## src/rtl/pipe_pkg.sv

```systemverilog
// Shared definitions for the pipelined MIPS core: forwarding selects,
// the hardwired zero register and the default register-address width.
package pipe_pkg;

  localparam int PIPE_REGW = 5;
  localparam int ZERO_REG  = 0;

  localparam logic [1:0] FWD_NONE = 2'b00;
  localparam logic [1:0] FWD_WB   = 2'b01;
  localparam logic [1:0] FWD_MEM  = 2'b10;

endpackage

```

## src/rtl/md_busy_counter.sv

```systemverilog
// Busy countdown for the multi-cycle multiply/divide unit: busy for exactly
// MDLAT cycles after an op leaves E; starts while busy are ignored.
module md_busy_counter #(
  parameter int MDLAT = 4
) (
  input  logic clk,
  input  logic reset,
  input  logic start,
  output logic busy
);

  logic [7:0] mdcnt_q;
  logic [7:0] mdcnt_d;

  // Next-state: load on an accepted start, otherwise count down to zero.
  always_comb begin
    mdcnt_d = mdcnt_q;
    if (start && (mdcnt_q == 8'd0)) begin
      mdcnt_d = 8'(MDLAT);
    end else if (mdcnt_q != 8'd0) begin
      mdcnt_d = mdcnt_q - 8'd1;
    end else begin
      mdcnt_d = mdcnt_q;
    end
  end

  // Countdown register.
  always_ff @(posedge clk or posedge reset) begin
    if (reset) begin
      mdcnt_q <= 8'd0;
    end else begin
      mdcnt_q <= mdcnt_d;
    end
  end

  assign busy = (mdcnt_q != 8'd0);

endmodule

```

## src/rtl/hazard_unit_mc.sv

```systemverilog
// Hazard unit for the F/D/E/M/W pipeline: forwarding selects, load/branch/
// multiply-divide interlocks and a saturating stalled-cycle counter.
module hazard_unit_mc
  import pipe_pkg::*;
#(
  parameter int REGW  = PIPE_REGW,
  parameter int MDLAT = 4,
  parameter int PCW   = 16
) (
  input  logic            clk,
  input  logic            reset,
  input  logic [REGW-1:0] rsD,
  input  logic [REGW-1:0] rtD,
  input  logic [REGW-1:0] rsE,
  input  logic [REGW-1:0] rtE,
  input  logic [REGW-1:0] writeregE,
  input  logic [REGW-1:0] writeregM,
  input  logic [REGW-1:0] writeregW,
  input  logic            regwriteE,
  input  logic            regwriteM,
  input  logic            regwriteW,
  input  logic            memtoregE,
  input  logic            memtoregM,
  input  logic            branchD,
  input  logic            mdstartE,
  input  logic            mduseD,
  output logic            stallF,
  output logic            stallD,
  output logic            flushE,
  output logic            forwardAD,
  output logic            forwardBD,
  output logic [1:0]      forwardAE,
  output logic [1:0]      forwardBE,
  output logic            mdbusy,
  output logic [PCW-1:0]  stallcnt
);

  localparam logic [REGW-1:0] ZR = REGW'(ZERO_REG);

  logic           lwstall_s;
  logic           branchstall_s;
  logic           mdstall_s;
  logic           stall_s;
  logic           mdbusy_s;
  logic [PCW-1:0] stallcnt_q;
  logic [PCW-1:0] stallcnt_d;

  function automatic logic [1:0] fwd_sel(
    input logic [REGW-1:0] src,
    input logic            rw_m,
    input logic [REGW-1:0] wr_m,
    input logic            rw_w,
    input logic [REGW-1:0] wr_w
  );
    logic [1:0] sel;
    if ((src != ZR) && rw_m && (src == wr_m)) begin
      sel = FWD_MEM;
    end else if ((src != ZR) && rw_w && (src == wr_w)) begin
      sel = FWD_WB;
    end else begin
      sel = FWD_NONE;
    end
    return sel;
  endfunction

  md_busy_counter #(.MDLAT(MDLAT)) u_md_busy (
    .clk   (clk),
    .reset (reset),
    .start (mdstartE),
    .busy  (mdbusy_s)
  );

  // Forwarding selects and interlock causes, all zero-latency.
  always_comb begin
    forwardAE = fwd_sel(rsE, regwriteM, writeregM, regwriteW, writeregW);
    forwardBE = fwd_sel(rtE, regwriteM, writeregM, regwriteW, writeregW);
    forwardAD = (rsD != ZR) && regwriteM && (rsD == writeregM);
    forwardBD = (rtD != ZR) && regwriteM && (rtD == writeregM);
    lwstall_s = memtoregE && regwriteE && (writeregE != ZR) &&
                ((writeregE == rsD) || (writeregE == rtD));
    branchstall_s = branchD &&
                    ((regwriteE && (writeregE != ZR) &&
                      ((writeregE == rsD) || (writeregE == rtD))) ||
                     (memtoregM && (writeregM != ZR) &&
                      ((writeregM == rsD) || (writeregM == rtD))));
    mdstall_s = mduseD && mdbusy_s;
    stall_s   = lwstall_s || branchstall_s || mdstall_s;
  end

  assign stallF = stall_s;
  assign stallD = stall_s;
  assign flushE = stall_s;
  assign mdbusy = mdbusy_s;

  // Stalled-cycle counter next state, saturating at all-ones.
  always_comb begin
    stallcnt_d = stallcnt_q;
    if (stall_s && (stallcnt_q != {PCW{1'b1}})) begin
      stallcnt_d = stallcnt_q + PCW'(1);
    end else begin
      stallcnt_d = stallcnt_q;
    end
  end

  // Stalled-cycle counter register.
  always_ff @(posedge clk or posedge reset) begin
    if (reset) begin
      stallcnt_q <= {PCW{1'b0}};
    end else begin
      stallcnt_q <= stallcnt_d;
    end
  end

  assign stallcnt = stallcnt_q;

endmodule

```

## config.mk

```make
export PLATFORM = ihp-sg13g2
export DESIGN_NAME = hazard_unit_mc
export DESIGN_NICKNAME = d
export VERILOG_FILES = /design/src/rtl/pipe_pkg.sv /design/src/rtl/md_busy_counter.sv /design/src/rtl/hazard_unit_mc.sv
export SDC_FILE = /design/constraint.sdc
export NUM_CORES = 1
export LEC_CHECK = 0
export ABC_CLOCK_PERIOD_IN_PS = 1400
export BUFFER_PORTS_ARGS = -buffer_cell sg13g2_buf_2
export CORE_MARGIN = 20
export CORE_UTILIZATION = 46
export DETAILED_ROUTE_END_ITERATION = 7
export PLACE_DENSITY = 0.81
export SKIP_CTS_REPAIR_TIMING = 1
export SLEW_MARGIN = 40
export SYNTH_ARGS = -nofsm -noshare
export SYNTH_HDL_FRONTEND = slang
export SYNTH_HIERARCHICAL = 1
export SYNTH_SLANG_ARGS = --single-unit
```

## constraint.sdc

```tcl
create_clock -name clk -period 1.4 [get_ports clk]
set_clock_uncertainty 0.1 [all_clocks]
set_input_delay 0.28 -clock clk [delete_from_list [all_inputs] [get_ports clk]]
set_output_delay 0.28 -clock clk [all_outputs]
set_load 0.005 [all_outputs]
```

; Word level (Yosys, flattened, before mapping)
; Index checks and enable logic that the tools add are counted.
[classes]
addsub = 2
eq_ne = 11
mux = 6
reduce_logical = 37
[op_table]
columns = operator, count
row1 = 5-bit == test, 10
row2 = 5-bit nonzero test, 6
row3 = 1-bit logical AND, 23
row4 = "16-bit by 1-bit adder with 16-bit output, second input constant", 1
row5 = 8-bit 2-to-1 mux, 2
row6 = "16-bit != test, second input constant", 1
row7 = 8-bit logical NOT, 1
row8 = 8-bit nonzero test, 1
row9 = "8-bit by 1-bit subtractor with 8-bit output, second input constant", 1
row10 = 1-bit logical OR, 5
row11 = 2-bit 2-to-1 mux, 2
row12 = 1-bit 2-to-1 mux, 2
row13 = 2-bit nonzero test, 1
[word_totals]
reg_bits = 24
inputBits = 45
out_inout_bits = 26
wordCells = 58

; Longest topological paths before layout
; Gate-level depths: netlist (run 1).
[logic_depth]
word_depth = 8
ltp_mapped = 10
ltp_nobuf = 8

; By module
; The synthesis (run 1) kept the hierarchy.
[modules_own_cells]
columns = module, n_inst, cells_per_inst, area_per_inst_um2, seq_area_each_um2
row1 = hazard_unit_mc, 1, 160, 2409.4, 783.8
row2 = md_busy_counter, 1, 35, 669.5, 391.9

; Worst setup path after synthesis (run 1)
; No wires, ideal clock.
[synth_path]
kind = reg2reg
startpoint = register stallcnt_q[0] (netlist: stallcnt[0])
endpoint = register stallcnt_q[8] (netlist: stallcnt[8])
setup_ns = 0.128
t_arrival_ns = 1.190
t_required_ns = 1.172
setup_slack_ns = -0.018
stages_incl_launch_ff = 9
path_buffers = 1
synth_period_minus_slack_ns = 1.418
path_cell_list = dfrbpq_1 and4_2 nand4_1 o21ai_1 o21ai_1 nor2_2 buf_8 nor3_1 xor2_1
[synth_via]
elab_chain_len = 2
elab_cells_between_ends = 3
cone_classes = add/sub (1) / eq/ne (1) / reduce/logical (1)
[synth_lines]
columns = item, line_no
row1 = "start, declared", hazard_unit_mc.sv:45  ; logic [PCW-1:0] stallcnt_q;
row2 = "start signal, assigned", hazard_unit_mc.sv:108  ; stallcnt_q <= {PCW{1'b0}};
row3 = "start signal, assigned", hazard_unit_mc.sv:110  ; stallcnt_q <= stallcnt_d;
row4 = "parallel branches: the longest is 2 deep, another holds 16-bit by 1-bit adder with 16-bit output", --
; Parallel ways; which one is timed is not known.
; A chain may end at the register's enable or synchronous reset.

; Worst setup path after layout (run 1)
[layout_path]
startpoint = register stallcnt_q[8] (netlist: stallcnt[8])
endpoint = register stallcnt_q[0] (netlist: stallcnt[0])
[layout_via]
elab_chain_len = 2
[layout_lines]
columns = item, line_no
row1 = 16-bit != test, hazard_unit_mc.sv:98  ; if (stall_s && (stallcnt_q != {PCW{1'b1}})) begin
row2 = 1-bit logical AND, hazard_unit_mc.sv:98
; Every way passes these cells.

==> results of run 1 <==
-- where the power goes --
part | switching (W) | total, W | internal (W)
clock network | 0.000154 | 0.000310 | 0.000156
logic | 0.000417 | 0.000868 | 0.000450
registers | 0.0000534 | 0.00119 | 0.00114
total | 0.000625 | 0.00237 | 0.00174
-- Yosys cell counts (all sizes together) --
master / number
a22oi: 2
and4: 4
or3: 3
or4: 1
a21o: 2
nor3: 15
nor2: 14
nand2b: 6
mux2: 3
xor2: 29
nand2: 7
o21ai: 10
inv: 13
nand3: 1
and2: 3
a21oi: 4
nor2b: 6
buf: 4
dfrbpq: 24
nand4: 6
nor4: 13
xnor2: 25
-- through the flow --
step | instances | util, % | TNS (ns) | hold slack, ns | setup WS (ns)
after detailed placement | 310 | 65.5 | -1.93 | 0.200 | -0.164
after global placement | 310 | 65.5 | -1.40 | 0.195 | -0.127
after floorplan | 195 | - | -0.00724 | 0.172 | -0.00326
after global routing | 328 | 74.8 | -2.06 | 0.234 | -0.180
after CTS | 318 | 67.0 | -0.899 | 0.212 | -0.233
final | 328 | 74.8 | -0.715 | 0.211 | -0.0993
-- layout make-up --
cell class,instances,area (um2)
repair buffers,129,1330
fillers,267,1550
clock buffers,8,94.3
multi-input cells,154,1940
flip-flops and latches,24,1180
inverters,13,72.6
-- final timing paths --
kind	startpoint	to
setup / recovery	stallcnt[8]	stallcnt[0]
hold / removal	u_md_busy/mdcnt_q[3]	u_md_busy/mdcnt_q[3]
setup reg to reg	stallcnt[8]	stallcnt[0]
hold reg to reg	u_md_busy/mdcnt_q[3]	u_md_busy/mdcnt_q[3]
max in group asynchronous	reset	stallcnt[5]
min in group asynchronous	reset	stallcnt[13]
-- sequential cells by signal (all words and copies together), names as in the netlist --
register / flops
u_md_busy/mdcnt_q: 8
stallcnt: 16
-- layer usage --
| metal | GRT usage [%] | up-vias | share of wire, % |
|---|---|---|---|
| Metal5 | 0 | - | 0 |
| Metal4 | 0.195 | 0 | 5.7 |
| Metal3 | 10.3 | 65 | 38 |
| Metal2 | 17.5 | 841 | 56 |
| Metal1 | - | 951 | - |
-- kinds of logic after synthesis --
family	Yosys count	synth area share (%)
AND/OR/NAND/NOR	79	24.9
multiplexers	3	1.77
XOR/XNOR	54	25.5
buffers and inverters	17	4.01
AO/OA/AOI/OAI	18	5.65
flip-flops	24	38.2
-- worst max-delay path: cells and delay by family, from the launching register on --
| family | cells | cell delay (ns) |
|---|---|---|
| simple gates | 3 | 0.46 |
| buf+inv | 3 | 0.32 |
| flops | 1 | 0.20 |
| compound gates | 2 | 0.20 |
| xor+xnor | 1 | 0.08 |
==> results by group, run 1 <==
Flow run
  – Max Cap Viol: 0

Layout
  – Final #Nets: 372
  – Commonest non-fill, non-tap cell in the layout: buf_2
  – Most frequent cells in the layout: buf_2 (68), buf_1 (51), xor2_1 (29), xnor2_1 (25), dfrbpq_1 (20)
  – P&R area growth vs syn: 49.9%
  – Share of cells above drive strength 1: 36.0%
  – # diodes: 0
  – Cell area after layout: between 4000 and 5000 um2

Worst setup path
  – Worst Reg-to-Reg Cells: 9
  – Setup crit end kind: register
  – Critical path's slowest cell: dfrbpq_1
  – Worst path cell trace: and4_1 > nand4_1 > buf_4 > o21ai_1 > o21ai_1 > nor2_2 > buf_8 > buf_2 > xnor2_1
  – Setup crit start kind: register
  – Crit-path max FO: 5
  – Setup slack, reg-to-reg: -0.1 ns
  – Critical path type: reg -> reg
  – Most frequent CP cell: o21ai_1
  – CP arrival: 1.46 ns
  – Worst Path Required: 1.36 ns
  – Max stage delay on crit path: ~0.20 ns

Synthesis
  – Sequential fraction of the synthesis area: between 30% and 40%
  – Synth area leaders: dfrbpq_1 (38%), xor2_1 (14%), xnor2_1 (12%)
  – Top cell type's share of synthesized area: about two fifths
  – Mapped Avg Cell Area: approximately 16 um2
  – Netlist cell types: 28
  – Post-Syn Instances: a little under 200
  – Cell Area, Synth: 3080 um2
  – Yosys reg bits: 24
  – Ys Warns: 4
  – Dominant cell type by area after synthesis: dfrbpq_1
  – Net Count, Synth: 240

Min path
  – Worst hold path stage count: 2
  – Hold Crit Class: reg -> reg

STA
  – Max-fanout violation count: 0
  – Min Tclk post-route: 1.50 ns
  – Final Worst Setup Slack: -0.0993 ns
  – Fmax: 667 MHz
  – Slew Limit Headroom: about nine tenths
  – Max-slew violations: 0
  – Period utilization: 107%
  – Worst-margin pin slew: approximately 0.24 ns
  – Setup violators final: 13
  – RSZ-0062 raised after global routing: true
  – Endpoints failing hold: 0

Routing
  – Post-DR vias/cell: 5.66
  – Metal3 routed WL: 3.23 mm
  – Metal4 WL post-DR: 483 um
  – Total Wirelength: 8.43 mm
  – Routed Antenna Nets: 0
  – Drt wl/cell: 25.7 um
  – Drt initial violations: between 150 and 200
  – Wl on Metal2: 4.72 mm
  – Vias post-DR: 1857
  – DRC Markers: 0
  – Drt pass-1 iters: 4

CTS
  – CTS tree: built
  – CTS root buffer: buf_4
  – Clk pin slew, worst setup/hold paths: 0.05 ns
  – Sink Count: 24
  – H-tree Lvls: 2
  – CTS Buf Count: 5
  – Clock Latency Late Sink: roughly 0.20 ns
  – Clk buf depth: 2

Floorplan
  – Starting Density: 49.9%
  – # Taps: 0
  – Top Ports: 71
  – Die area: 14800 um2
  – Die W: 122 um
  – Die height: 122 um
  – Row Count: 20
  – Core area: 6170 um2

Global routing
  – Vias in the first global route: 1771
  – Initial antenna violation count: 0
  – GRT Overall Usage: 6.79%
  – Global-route wire length before repair: 11.0 mm
  – Total congestion overflow: 0
  – Largest net degree at the start of global routing: 9

Placement
  – HPWL Detailed: 6.00 mm
  – Routability Congestion: 0.588
  – DP Area: 4040 um2
  – I/O Buffers: 70

Pwr
  – Peak VDD IR: 6740 uV
  – Leak Pwr: ~130 nW
  – Design Power: 0.00237 W
  – PwrDens: 513 nW/um2

Status
  – Violated checks: negative setup slack
  – Status: finished, violations left
No activity file was read; power rests on OpenSTA's default activity.
==> run 2, diff against run 1 <==
--- a/config.mk
+++ b/config.mk
@@ -8,9 +8,10 @@
 export ABC_CLOCK_PERIOD_IN_PS = 1400
 export BUFFER_PORTS_ARGS = -buffer_cell sg13g2_buf_2
 export CORE_MARGIN = 20
-export CORE_UTILIZATION = 46
+export CORE_UTILIZATION = 47
+export CTS_BUF_LIST = sg13g2_buf_4
 export DETAILED_ROUTE_END_ITERATION = 7
-export PLACE_DENSITY = 0.81
+export PLACE_DENSITY = 0.82
 export SKIP_CTS_REPAIR_TIMING = 1
 export SLEW_MARGIN = 40
 export SYNTH_ARGS = -nofsm -noshare
==> run 2 against run 1 <==
The run still ends with negative setup slack unresolved. Fmax up 2.0%. Highest routed layer unchanged. Combinational power down 6.1%. Total power down 3.1%. Sequential cell count unchanged.
==> results by group, run 2 (synthesized netlist as in run 1, its figures left out) <==
Global routing
  – Total congestion overflow: 0
  – Vias in the first global route: 1741
  – GRT Overall Usage: under 10%
  – Largest net degree at the start of global routing: 9
  – Global-route wire length before repair: 11.5 mm
  – Initial antenna violation count: 0

Worst setup path
  – Setup crit start kind: register
  – Max stage delay on crit path: 0.20 ns
  – Worst Path Required: 1.36 ns
  – Setup slack, reg-to-reg: -0.07 ns
  – Worst Reg-to-Reg Cells: 9
  – CP arrival: 1.43 ns
  – Critical path type: reg -> reg
  – Crit Reg-Reg Startpoint: stallcnt[2]
  – Setup crit end kind: register
  – Critical path's slowest cell: dfrbpq_1
  – Crit-path max FO: 5
  – Worst flop-to-flop path endpoint: stallcnt[10]
  – Worst path cell trace: and4_2 > nand4_1 > buf_2 > o21ai_1 > o21ai_1 > nor2_2 > buf_2 > nor4_2 > xor2_1

Routing
  – Drt initial violations: ~110
  – Drt wl/cell: 25.7 um
  – Metal3 routed WL: 3.19 mm
  – Wl on Metal2: 4.86 mm
  – Routed Antenna Nets: 0
  – DRC Markers: 0
  – Post-DR vias/cell: approximately 5.6
  – DR top layer: Metal4
  – Metal4 WL post-DR: 246 um
  – Drt pass-1 iters: 4
  – Vias post-DR: approximately 1800
  – Total Wirelength: 8.30 mm

Layout
  – Commonest non-fill, non-tap cell in the layout: buf_2
  – Final core occ: 74.0%
  – Share of cells above drive strength 1: 35.3%
  – Largest register FFs: 16
  – Most frequent cells in the layout: buf_2 (68), buf_1 (45), xor2_1 (29), xnor2_1 (25), dfrbpq_1 (22)
  – # diodes: 0
  – P&R area growth vs syn: 46.4%
  – Fin cells: roughly 320
  – Final #Nets: approximately 370

Floorplan
  – Core area: 6100 um2
  – Die area: 14600 um2
  – Die height: roughly 120 um
  – Top Ports: just over 70
  – Die W: 121 um
  – Row Count: 20
  – # Taps: 0
  – Starting Density: between 50% and 60%

Placement
  – I/O Buffers: 70
  – HPWL Detailed: 6.32 mm
  – Worst slack, placed: -0.237 ns
  – Routability Congestion: 0.598
  – DP Cell Count: slightly above 300

CTS
  – CTS tree: built
  – Clock Latency Late Sink: about 0.19 ns
  – CTS Buf Count: 5
  – H-tree Lvls: 2
  – Clk pin slew, worst setup/hold paths: 0.05 ns
  – CTS root buffer: buf_4
  – Clk buf depth: 2
  – Sink Count: 24

Pwr
  – Seq pwr share: 52.0%
  – P_int: 0.00169 W
  – Leak Pwr: 135 nW
  – NetSw: around 0.00060 W
  – PwrDens: 509 nW/um2
  – Comb power frac: 35.5%
  – Clock Power Share: about 12%
  – Peak VDD IR: 4330 uV
  – Sw Share: 26.2%

STA
  – Worst-margin pin slew: ~0.26 ns
  – Max-slew violations: 0
  – Fmax: approximately 680 MHz
  – Period utilization: 105%
  – Min Tclk post-route: between 1 and 1.5 ns
  – RSZ-0062 raised after global routing: true
  – Final Worst Setup Slack: -0.0697 ns
  – Endpoints failing hold: 0
  – Setup violators final: 16
  – Slew Limit Headroom: 89.8%
  – Total negative setup slack: -0.563 ns
  – Max-fanout violation count: 0

Min path
  – Hold Crit Class: reg -> reg
  – Hold Crit Start: stallcnt[15]
  – Min-Delay Endpoint: stallcnt[15]
  – Worst hold path stage count: 1

Status
  – Violated checks: negative setup slack
  – Status: finished, violations left

Flow run
  – Max Cap Viol: 0
run 2: layer usage:
layer	vias to the layer above	global-route usage [%]
Metal1	940	-
Metal2	823	19.3
Metal3	46	10.7
Metal4	0	0.132
Metal5	-	0
run 2: metrics by stage:
stage          cell area (um2)  hold slack (ns)  power, W
2_1_floorplan             3090            0.172   0.00160
4_1_cts                   4100            0.215   0.00221
3_5_place_dp              4010            0.203   0.00193
3_3_place_gp              4010            0.198   0.00190
5_1_grt                   4510            0.229   0.00240
6_report                  4510            0.212   0.00229
run 2: power groups by stage:
stage                     clock network (W)  logic [W]  registers (W)
after floorplan                           0   0.000374        0.00122
after global placement                    0   0.000696        0.00120
after detailed placement                  0   0.000724        0.00120
after CTS                          0.000289   0.000727        0.00119
after global routing               0.000311   0.000892        0.00120
final                              0.000286   0.000815        0.00119
run 2: worst max-delay path by stage:
stage / endpoint / from
floorplan: stallD / u_md_busy/mdcnt_q[0]
global placement: stallcnt[3] / rsD[0]
detailed placement: stallcnt[3] / rsD[0]
CTS: flushE / u_md_busy/mdcnt_q[0]
global route: stallcnt[10] / u_md_busy/mdcnt_q[3]
finish: stallcnt[10] / stallcnt[2]
run 2: layout make-up:
class | count | area [um2]
clock buffers | 5 | 72.6
fillers | 271 | 1590
clock inverters | 3 | 16.3
flip-flops and latches | 24 | 1180
inverters | 13 | 72.6
repair buffers | 124 | 1240
multi-input cells | 154 | 1930
run 2: worst max-delay path, delay by kind of cell (launching register included):
family	cells	cell delay, ns
compound gates	2	0.22
xor+xnor	1	0.11
buf+inv	2	0.25
flops	1	0.20
simple gates	4	0.46
